File: config.mk
export PLATFORM = asap7
export DESIGN_NAME = fpu_mul_result_commit_flat
export DESIGN_NICKNAME = d
export VERILOG_FILES = /design/src/rtl/fpu_pkg.sv /design/src/rtl/fpu_mul_result_commit_if.sv /design/src/rtl/fpu_skid_buf.sv /design/src/rtl/fpu_mul_result_commit.sv /design/src/flat_wrapper.sv
export SDC_FILE = /design/constraint.sdc
export NUM_CORES = 1
export LEC_CHECK = 0
export ABC_AREA = 1
export ABC_CLOCK_PERIOD_IN_PS = 210
export BUFFER_PORTS_ARGS = -buffer_cell BUFx3_ASAP7_75t_R
export CORE_UTILIZATION = 41
export CORNER = BC
export DETAILED_ROUTE_END_ITERATION = 8
export PLACE_DENSITY = 0.65
export SYNTH_ARGS = -nofsm -noshare
export SYNTH_HDL_FRONTEND = slang
export SYNTH_HIERARCHICAL = 1
export SYNTH_MINIMUM_KEEP_SIZE = 0
export SYNTH_SLANG_ARGS = --single-unit
File: constraint.sdc
# times in ps, capacitances in fF
create_clock -name clk -period 210 [get_ports clk]
set_clock_uncertainty 15 [all_clocks]
set_input_delay 31.5 -clock clk [delete_from_list [all_inputs] [get_ports clk]]
set_output_delay 31.5 -clock clk [all_outputs]
set_load 1 [all_outputs]
File: src/rtl/fpu_pkg.sv
// Shared constants and types for the FP32 multiplier result-commit slice.
package fpu_pkg;

  localparam int FLAG_NV = 3;
  localparam int FLAG_OF = 2;
  localparam int FLAG_UF = 1;
  localparam int FLAG_ZR = 0;

  localparam logic [7:0]  EXP_MAX = 8'hFF;
  localparam logic [31:0] QNAN    = {1'b0, EXP_MAX, 23'h400000};

  // Committed entry: 32-bit result followed by the 4 flag bits
  localparam int ENTRY_W = 36;

  typedef struct packed {
    logic        sign;
    logic [7:0]  exp;
    logic [22:0] mant;
  } fp32_t;

endpackage

File: src/rtl/fpu_mul_result_commit_if.sv
// Product-in / result-out handshake bundle of the multiplier commit stage.
interface fpu_mul_result_commit_if;
  logic        in_valid;
  logic        in_ready;
  logic        sign_i;
  logic [7:0]  ez_i;
  logic [22:0] mz_i;
  logic        invalid_i;
  logic        overflow_i;
  logic        underflow_i;
  logic        zero_i;
  logic        out_valid;
  logic        out_ready;
  logic [31:0] result_o;
  logic [3:0]  flags_o;

  modport master (
    output in_valid, sign_i, ez_i, mz_i, invalid_i, overflow_i, underflow_i, zero_i,
    output out_ready,
    input  in_ready, out_valid, result_o, flags_o
  );

  modport slave (
    input  in_valid, sign_i, ez_i, mz_i, invalid_i, overflow_i, underflow_i, zero_i,
    input  out_ready,
    output in_ready, out_valid, result_o, flags_o
  );
endinterface

File: src/rtl/fpu_skid_buf.sv
// Generic 2-entry valid/ready skid buffer, FIFO order, registered in_ready (= !full).
module fpu_skid_buf #(
  parameter int W = 36
) (
  input  logic         clk,
  input  logic         rst_n,
  input  logic         in_valid,
  output logic         in_ready,
  input  logic [W-1:0] in_data,
  output logic         out_valid,
  input  logic         out_ready,
  output logic [W-1:0] out_data
);

  logic [W-1:0] mem_reg [2];
  logic         wr_ptr_reg;
  logic         rd_ptr_reg;
  logic [1:0]   count_reg;
  logic [1:0]   count_next;
  logic         in_ready_reg;
  logic         push;
  logic         pop;

  assign push      = in_valid & in_ready_reg;
  assign out_valid = (count_reg != 2'd0);
  assign pop       = out_valid & out_ready;
  assign in_ready  = in_ready_reg;
  // Head entry is a register, so the output holds still during a stall
  assign out_data  = mem_reg[rd_ptr_reg];

  always_comb begin
    count_next = count_reg;
    if (push && !pop)
      count_next = count_reg + 2'd1;
    else if (!push && pop)
      count_next = count_reg - 2'd1;
  end

  always_ff @(posedge clk or negedge rst_n) begin
    if (!rst_n) begin
      wr_ptr_reg   <= 1'b0;
      rd_ptr_reg   <= 1'b0;
      count_reg    <= 2'd0;
      in_ready_reg <= 1'b1;
    end else begin
      if (push)
        wr_ptr_reg <= ~wr_ptr_reg;
      if (pop)
        rd_ptr_reg <= ~rd_ptr_reg;
      count_reg    <= count_next;
      in_ready_reg <= (count_next != 2'd2);
    end
  end

  for (genvar gi = 0; gi < 2; gi++) begin : g_entry
    always_ff @(posedge clk or negedge rst_n) begin
      if (!rst_n)
        mem_reg[gi] <= '0;
      else if (push && (wr_ptr_reg == 1'(gi)))
        mem_reg[gi] <= in_data;
    end
  end

endmodule

File: src/rtl/fpu_mul_result_commit.sv
// Substitutes IEEE-754 special values from multiplier flags, buffers results in a 2-entry
// skid buffer, tracks sticky status and a saturating exception counter.
// Optional FPU_FLUSH_DENORM_EN: underflowing results are flushed to signed zero.
module fpu_mul_result_commit
  import fpu_pkg::*;
#(
  parameter logic [22:0] QNAN_MANT = 23'h400000,
  parameter int          CNT_W     = 8
) (
  input  logic                     clk,
  input  logic                     rst_n,
  fpu_mul_result_commit_if.slave   bus,
  input  logic                     sticky_clr,
  output logic [2:0]               sticky_o,
  output logic [CNT_W-1:0]         exc_cnt_o
);

  fp32_t               res_sel;
  logic [3:0]          flags_in;
  logic [ENTRY_W-1:0]  buf_out;
  logic                buf_in_ready;
  logic                buf_out_valid;
  logic                xfer;
  logic [2:0]          xfer_exc;
  logic [2:0]          sticky_reg;
  logic [CNT_W-1:0]    cnt_reg;

  always_comb begin
    flags_in          = '0;
    flags_in[FLAG_NV] = bus.invalid_i;
    flags_in[FLAG_OF] = bus.overflow_i;
    flags_in[FLAG_UF] = bus.underflow_i;
    flags_in[FLAG_ZR] = bus.zero_i;
  end

  always_comb begin
    res_sel = fp32_t'({bus.sign_i, bus.ez_i, bus.mz_i});
    if (bus.invalid_i)
      res_sel = fp32_t'({QNAN[31:23], QNAN_MANT});
    else if (bus.overflow_i)
      res_sel = fp32_t'({bus.sign_i, EXP_MAX, 23'h0});
    else if (bus.zero_i)
      res_sel = fp32_t'({bus.sign_i, 8'h00, 23'h0});
    else if (bus.underflow_i) begin
`ifdef FPU_FLUSH_DENORM_EN
      res_sel = fp32_t'({bus.sign_i, 8'h00, 23'h0});
`else
      res_sel = fp32_t'({bus.sign_i, 8'h00, bus.mz_i});
`endif
    end
  end

  fpu_skid_buf #(.W(ENTRY_W)) u_skid (
    .clk       (clk),
    .rst_n     (rst_n),
    .in_valid  (bus.in_valid),
    .in_ready  (buf_in_ready),
    .in_data   ({res_sel, flags_in}),
    .out_valid (buf_out_valid),
    .out_ready (bus.out_ready),
    .out_data  (buf_out)
  );

  assign bus.in_ready  = buf_in_ready;
  assign bus.out_valid = buf_out_valid;
  assign bus.result_o  = buf_out[ENTRY_W-1:4];
  assign bus.flags_o   = buf_out[3:0];

  assign xfer     = buf_out_valid & bus.out_ready;
  assign xfer_exc = xfer ? {buf_out[FLAG_NV], buf_out[FLAG_OF], buf_out[FLAG_UF]} : 3'b000;

  // Clear first, then OR in the transferring bits so a coincident set survives
  always_ff @(posedge clk or negedge rst_n) begin
    if (!rst_n)
      sticky_reg <= 3'b000;
    else
      sticky_reg <= (sticky_clr ? 3'b000 : sticky_reg) | xfer_exc;
  end

  always_ff @(posedge clk or negedge rst_n) begin
    if (!rst_n)
      cnt_reg <= '0;
    else if ((|xfer_exc) && (cnt_reg != {CNT_W{1'b1}}))
      cnt_reg <= cnt_reg + CNT_W'(1);
  end

  assign sticky_o  = sticky_reg;
  assign exc_cnt_o = cnt_reg;

endmodule
File: src/flat_wrapper.sv
// flat-port wrapper written by rule: the top's interface ports become plain ports
module fpu_mul_result_commit_flat import fpu_pkg::*;
#(
  parameter logic [22:0] QNAN_MANT = 23'h400000,
  parameter int          CNT_W     = 8
)
  (clk, rst_n, sticky_clr, sticky_o, exc_cnt_o, bus_in_valid, bus_sign_i, bus_ez_i, bus_mz_i, bus_invalid_i, bus_overflow_i, bus_underflow_i, bus_zero_i, bus_out_ready, bus_in_ready, bus_out_valid, bus_result_o, bus_flags_o);
  fpu_mul_result_commit_if bus_i ();
  input  logic clk;
  input  logic rst_n;
  input  logic sticky_clr;
  output logic [2:0] sticky_o;
  output logic [CNT_W-1:0] exc_cnt_o;
  input wire logic [$bits(bus_i.in_valid)-1:0] bus_in_valid;
  input wire logic [$bits(bus_i.sign_i)-1:0] bus_sign_i;
  input wire logic [$bits(bus_i.ez_i)-1:0] bus_ez_i;
  input wire logic [$bits(bus_i.mz_i)-1:0] bus_mz_i;
  input wire logic [$bits(bus_i.invalid_i)-1:0] bus_invalid_i;
  input wire logic [$bits(bus_i.overflow_i)-1:0] bus_overflow_i;
  input wire logic [$bits(bus_i.underflow_i)-1:0] bus_underflow_i;
  input wire logic [$bits(bus_i.zero_i)-1:0] bus_zero_i;
  input wire logic [$bits(bus_i.out_ready)-1:0] bus_out_ready;
  output wire logic [$bits(bus_i.in_ready)-1:0] bus_in_ready;
  output wire logic [$bits(bus_i.out_valid)-1:0] bus_out_valid;
  output wire logic [$bits(bus_i.result_o)-1:0] bus_result_o;
  output wire logic [$bits(bus_i.flags_o)-1:0] bus_flags_o;
  assign bus_i.in_valid = bus_in_valid;
  assign bus_i.sign_i = bus_sign_i;
  assign bus_i.ez_i = bus_ez_i;
  assign bus_i.mz_i = bus_mz_i;
  assign bus_i.invalid_i = bus_invalid_i;
  assign bus_i.overflow_i = bus_overflow_i;
  assign bus_i.underflow_i = bus_underflow_i;
  assign bus_i.zero_i = bus_zero_i;
  assign bus_i.out_ready = bus_out_ready;
  assign bus_in_ready = bus_i.in_ready;
  assign bus_out_valid = bus_i.out_valid;
  assign bus_result_o = bus_i.result_o;
  assign bus_flags_o = bus_i.flags_o;
  fpu_mul_result_commit #(.QNAN_MANT(QNAN_MANT), .CNT_W(CNT_W)) u_core (.clk(clk), .rst_n(rst_n), .bus(bus_i), .sticky_clr(sticky_clr), .sticky_o(sticky_o), .exc_cnt_o(exc_cnt_o));
endmodule
After elaboration in Yosys (flattened, before gate mapping). Index checks and enable logic that the tools add are counted.

Flip-flop bits (word level): 88. Output and inout port bits: 49.

Add/sub/neg operators: 3. $lt $le $gt $ge: 1. Eq/ne operators: 2. Mux-type cells: 11. Bitwise logic cells: 6. Reduce and logical (&&, ||, !) cells: 9.

Operator list (number): 36-bit two-way mux (3); 31-bit two-way mux (3); 32-bit two-way mux (1); 8-bit by 1-bit adder with 8-bit output (second input constant) (1); 8-bit != test (second input constant) (1); 3-bit two-way mux (2); 1-bit logical AND (5); 2-bit two-way mux (2); 3-bit bitwise OR (1); 3-bit OR reduction (1); 2-bit by 1-bit adder with 2-bit output (second input constant) (1); 1-bit AND (2); 2-bit greater-or-equal comparator (second input constant) (1); 1-bit zero test (2); 2-bit != test (second input constant) (1); 1-bit inverter (2); 1-bit inverter with 2-bit output (1); 2-bit nonzero test (1); 2-bit by 1-bit subtractor with 2-bit output (second input constant) (1).

Longest topological paths before layout.
Depth in word-level cells: 7. Gate-level depth with buffers: 11.

Modules after synthesis. The synthesis kept the hierarchy.

Modules (own cells, without submodules): fpu_skid_buf (times used 1, cells each 379, area an instance 55.739 µm²); fpu_mul_result_commit (times used 1, cells each 110, area an instance 13.414 µm²).

Worst setup path before layout. OpenSTA, ideal clock, no wires.

Kind: register -> register. From: register u_core.u_skid.rd_ptr_reg. To: register u_core.cnt_reg[6], in the netlist u_core/exc_cnt_o[6]. Setup time: 14.9 ps. Arrival: 211.9 ps. Required time: 180.1 ps. Slack: -31.8 ps. Cell stages (with the launch flop): 12. Path buffers: 2. Clock period less this slack: 241.8 ps. Cell sequence: DFFASRHQNx1 BUFx2 BUFx2 NOR2x1 AO21x1 INVx1 AOI21x1 NOR2x2 NOR2x2 INVx3 NAND2x2 NAND2x2.

Word-level cells in the longest chain between the ends: 7.

Ends and longest elaborated chain: start, declared (RTL line fpu_skid_buf.sv:17) `logic rd_ptr_reg;`; start signal, assigned (RTL line fpu_skid_buf.sv:49) `rd_ptr_reg <= ~rd_ptr_reg;`; 1-bit inverter with 2-bit output (not written as such) (RTL line fpu_skid_buf.sv:29) `assign out_data = mem_reg[rd_ptr_reg];`; 36-bit two-way mux (not written as such) (3 in a row) (RTL line fpu_skid_buf.sv:29); via bus_flags_o[2] (RTL line flat_wrapper.sv:26) `output wire logic [$bits(bus_i.flags_o)-1:0] bus_flags_o;`; 3-bit two-way mux (RTL line fpu_mul_result_commit.sv:70) `assign xfer_exc = xfer ? {buf_out[FLAG_NV], buf_out[FLAG_OF], buf_out[FLAG_UF]} : 3'b000;`; 3-bit OR reduction (RTL line fpu_mul_result_commit.sv:83) `else if ((|xfer_exc) && (cnt_reg != {CNT_W{1'b1}}))`; 1-bit logical AND (RTL line fpu_mul_result_commit.sv:83); end signal, assigned (RTL line fpu_mul_result_commit.sv:84) `cnt_reg <= cnt_reg + CNT_W'(1);`; end, declared (RTL line fpu_mul_result_commit.sv:26) `logic [CNT_W-1:0] cnt_reg;`.

The timed path passes the listed nets, and every way through them passes these cells. The select of a mux whose other input is x is not followed. A chain may end at the register's enable or synchronous reset.

Worst setup path after layout.
From: register u_core.u_skid.rd_ptr_reg. To: register u_core.cnt_reg[2], in the netlist u_core/exc_cnt_o[2].

Word-level cells in the longest chain between the ends: 7.

Ends and longest elaborated chain (RTL line): 1-bit inverter with 2-bit output (not written as such) (fpu_skid_buf.sv:29); 36-bit two-way mux (not written as such) (3 in a row) (fpu_skid_buf.sv:29); 3-bit two-way mux (fpu_mul_result_commit.sv:70); 3-bit OR reduction (fpu_mul_result_commit.sv:83); 1-bit logical AND (fpu_mul_result_commit.sv:83).

No other way between the ends. The select of a mux whose other input is x is not followed.

==> results.yml <==
layout:
  drive_gt1_share_pct: 36.53
  max_reg_flops: 72
  antenna-diode-count: 0
  syn_to_final_growth_pct: 30.85
  layout.filler_cells: 882
  final_nets: 769
run_status:
  violations: "negative setup slack"
  result_of_the_run: "complete, but fails checks"
sta:
  setup_slack_of_the_critical_path_after_layout_ps: -16.51
  totalNegativeSetupSlack_ps: -488.1
  max_freq_ghz: 4.415
  grt_setup_unrepaired: "true"
  period_minus_slack_ps: 226.5
  layout_worst_path_cycle_share_pct: 107.9
  timing_hold_violations_final: 0
  finish_stage_setup_viols: 43
  slew_headroom_pct: 65.54
  final-max-slew-violation-count: 0
  worstMarginPinSlew_ps: 110.3
min_path:
  hold_path_class: "input pin to register"
yosys:
  post_synth_and_or_nand_nor_area_fraction_pct: 21.72
  yosys_most_used_dff: "DFFASRHQNx1"
  count_of_state_elements_after_synthesis: 88
  synth_compound_gate_area_share_pct: 18.57
  gate_count_post_synth: 489
  mappedNetlistArea_sq_um: 69.15
  synth_xor_xnor_area_share_pct: 2.340
  yosys.area_share.adder_pct: 0
  synth.avg_cell_area_sq_um: 0.1414
  yosys.area.top_type: "DFFASRHQNx1"
  netlist_top_cells_area: "DFFASRHQNx1 48%, AO21x1 10%, AND3x1 7.5%"
  yosysSeqAreaShare_pct: 48.24
  ys_async_sr_fraction_pct: 100.0
  ys_types: 29
  synth-warning-count: 34
  synth_comb_area_leader: "simple AND/OR/NAND/NOR gates"
  yosys.area.top_type_share_pct: 48.24
power_and_ir_drop:
  worst_ir_drop_vdd_mv: 8.398
  power-per-cell-area_mw_per_mm2: 41200
  total_leakage_power_nw: 46.51
cts:
  h-tree-depth: 3
  cts.reportedPaths.clkPinSlew_ps: 18
  cts_tree: "built"
  clk-insertion-delay-late_ps: 47
  cts_inserted_buffers: 9
  clock-sinks: 88
  clock-root-buffer: "BUFx4"
  max-clock-path-buffers: 2
detailed_routing:
  num_vias: 5294
  totalWireLength_mm: 1.578
  detail_route.drc_violations: 0
  post_drt_wl_per_cell_um: 1.913
  via_per_inst: 6.417
  drtIter0Drc: 114
  postRouteAntennaNets: 0
  drt_pass1_iterations: 4
floorplanning:
  fp.coreArea_sq_um: 164.5
  cell_row_count: 47
  dieArea_sq_um: 224.6
  die-width_um: 14.99
  boundaryPins: 90
  initial_utilization_pct: 42.05
  die_y_um: 14.99
placement:
  port_buffers: 89
  gp_congestion: 0.5595
  dpl_ws_ps: 5.415
  detailedPlacementHpwl_mm: 1.015
global_routing:
  wire_length_of_the_first_global_routing_pass_mm: 2.508
  via_count_of_the_first_global_routing_pass: 5048
  gr-usage-all-layers_pct: 8.697
  grt.overflow.total: 0
  maximum_number_of_pins_on_one_net_before_global_route_repair: 29
critical_path:
  worst_flop_to_flop_path_endpoint: "u_core/exc_cnt_o[2]$_DFFE_PN0P_"
  start_kind: "register"
  criticalPathCategory: "register to register"
  worstPathRequired_ps: 229
  r2r.worst_path.cells: 10
  r2r_slack_ps: -17
  reg2reg_from: "u_core/u_skid/rd_ptr_reg$_DFFE_PN0P_"
  worstSetupEndpoint: "u_core/exc_cnt_o[2]$_DFFE_PN0P_"
  critical_path.endpoint_type: "register"
  critPathMaxFanout: 8
  critPathArrivalTime_ps: 245
  cp-startpoint: "u_core/u_skid/rd_ptr_reg$_DFFE_PN0P_"
run:
  drv_cap: 0
-- critical path, stage by stage (launching register included) --
cell	delay, ps
DFFASRHQNx1	47
BUFx3	22
BUFx4f	16
NOR2x2	7
AO21x1	21
INVx1	10
AOI21x1	11
NOR2x2	11
NOR2x2	20
BUFx3	21
OAI21x1	9
-- synthesized netlist by cell type, types with 6 or more instances --
master / number
NOR2x1: 46
AND3x1: 59
OA21x2: 36
BUFx2: 19
NAND2x2: 6
OAI21x1: 8
INVx1: 54
XOR2x2: 7
DFFASRHQNx1: 88
AOI21x1: 7
AO21x1: 81
NAND2x1: 43
-- power by group --
group          switching (W)  leakage [nW]  internal [W]
combinational        0.00101          35.2       0.00114
clock               0.000201          1.20      0.000174
sequential          0.000218          10.1      0.000980
total                0.00143          46.5       0.00229
-- worst min path at each step --
stage                                    startpoint                               endpoint  slack (ps)  cells past startpoint
global route                        bus_underflow_i  u_core/u_skid/mem_reg[37]$_DFFE_PN0P_        0.06                      4
global placement    u_core/exc_cnt_o[7]$_DFFE_PN0P_        u_core/exc_cnt_o[7]$_DFFE_PN0P_          25                      1
floorplan                                     rst_n       u_core/u_skid/in_ready$_DFF_PN1_          -9                      0
finish                              bus_underflow_i  u_core/u_skid/mem_reg[37]$_DFFE_PN0P_           3                      4
CTS                                 bus_underflow_i  u_core/u_skid/mem_reg[37]$_DFFE_PN0P_           1                      4
detailed placement  u_core/exc_cnt_o[7]$_DFFE_PN0P_        u_core/exc_cnt_o[7]$_DFFE_PN0P_          26                      1
-- final cells by class --
type,count,area [sq um],share of cell area (%)
clock buffer,14,1.545,1.708
inverter,60,2.770,3.062
multi-input combinational,308,30.43,33.63
sequential,88,33.36,36.87
tap,94,2.741,3.029
tie,88,3.849,4.254
timing repair buffer,173,15.79,17.45
-- repair_timing --
item / 4_1_cts / 5_1_grt
gates cloned: 3 / 2
pin swaps: 13 / 2
hold endpoints to repair: 76 / 0
gates resized for setup: 22 / 12
setup buffers: 4 / 1
endpoints found under the setup margin: 33 / 43
hold buffers: 51 / 0
-- through the flow --
| stage | hold slack (ps) | std cells | power (W) | utilization, % | area (sq um) |
|---|---|---|---|---|---|
| floorplan | -9.292 | 575 | 0.002687 | - | 73.26 |
| global placement | 24.98 | 750 | 0.003101 | 50.12 | 82.42 |
| detailed placement | 25.87 | 750 | 0.003115 | 50.12 | 82.42 |
| CTS | 1.373 | 822 | 0.003673 | 54.50 | 89.64 |
| global route | 0.05821 | 825 | 0.003859 | 55.02 | 90.48 |
| finish | 2.930 | 825 | 0.003728 | 55.02 | 90.48 |
-- kinds of logic after synthesis --
family	Yosys count
flops	88
xor+xnor	10
simple gates	163
compound gates	135
other cells	2
buf+inv	91
-- cell usage in the layout (no fill, tap or decap), types with 2 or more instances in the layout --
cell type and instances:
XNOR2x2 2, BUFx4 9, AND3x1 58, INVx1 54
XOR2x2 7, BUFx12f 3, INVx3 2, NAND2x1 43
AO32x1 2, OA21x2 36, AO21x1 81, NOR2x2 20
BUFx3 107, BUFx4f 2, OAI21x1 8, TIEHIx1 88
OR4x1 2, NAND2x2 6, BUFx6f 8, NOR2x1 30
BUFx2 54, DFFASRHQNx1 88, INVx2 3, AOI21x1 7
-- routing by layer --
| metal | GRT usage, % | wire [um] | share of wire, % |
|---|---|---|---|
| M3 | 16.87 | 756 | 48 |
| M6 | 0 | 0 | 0 |
| M4 | 2.586 | 137 | 8.7 |
| M7 | 0 | 0 | 0 |
| M5 | 2.799 | 58 | 3.7 |
| M2 | 20.40 | 625 | 40 |
Note: power is estimated with default switching activity, not from simulation.
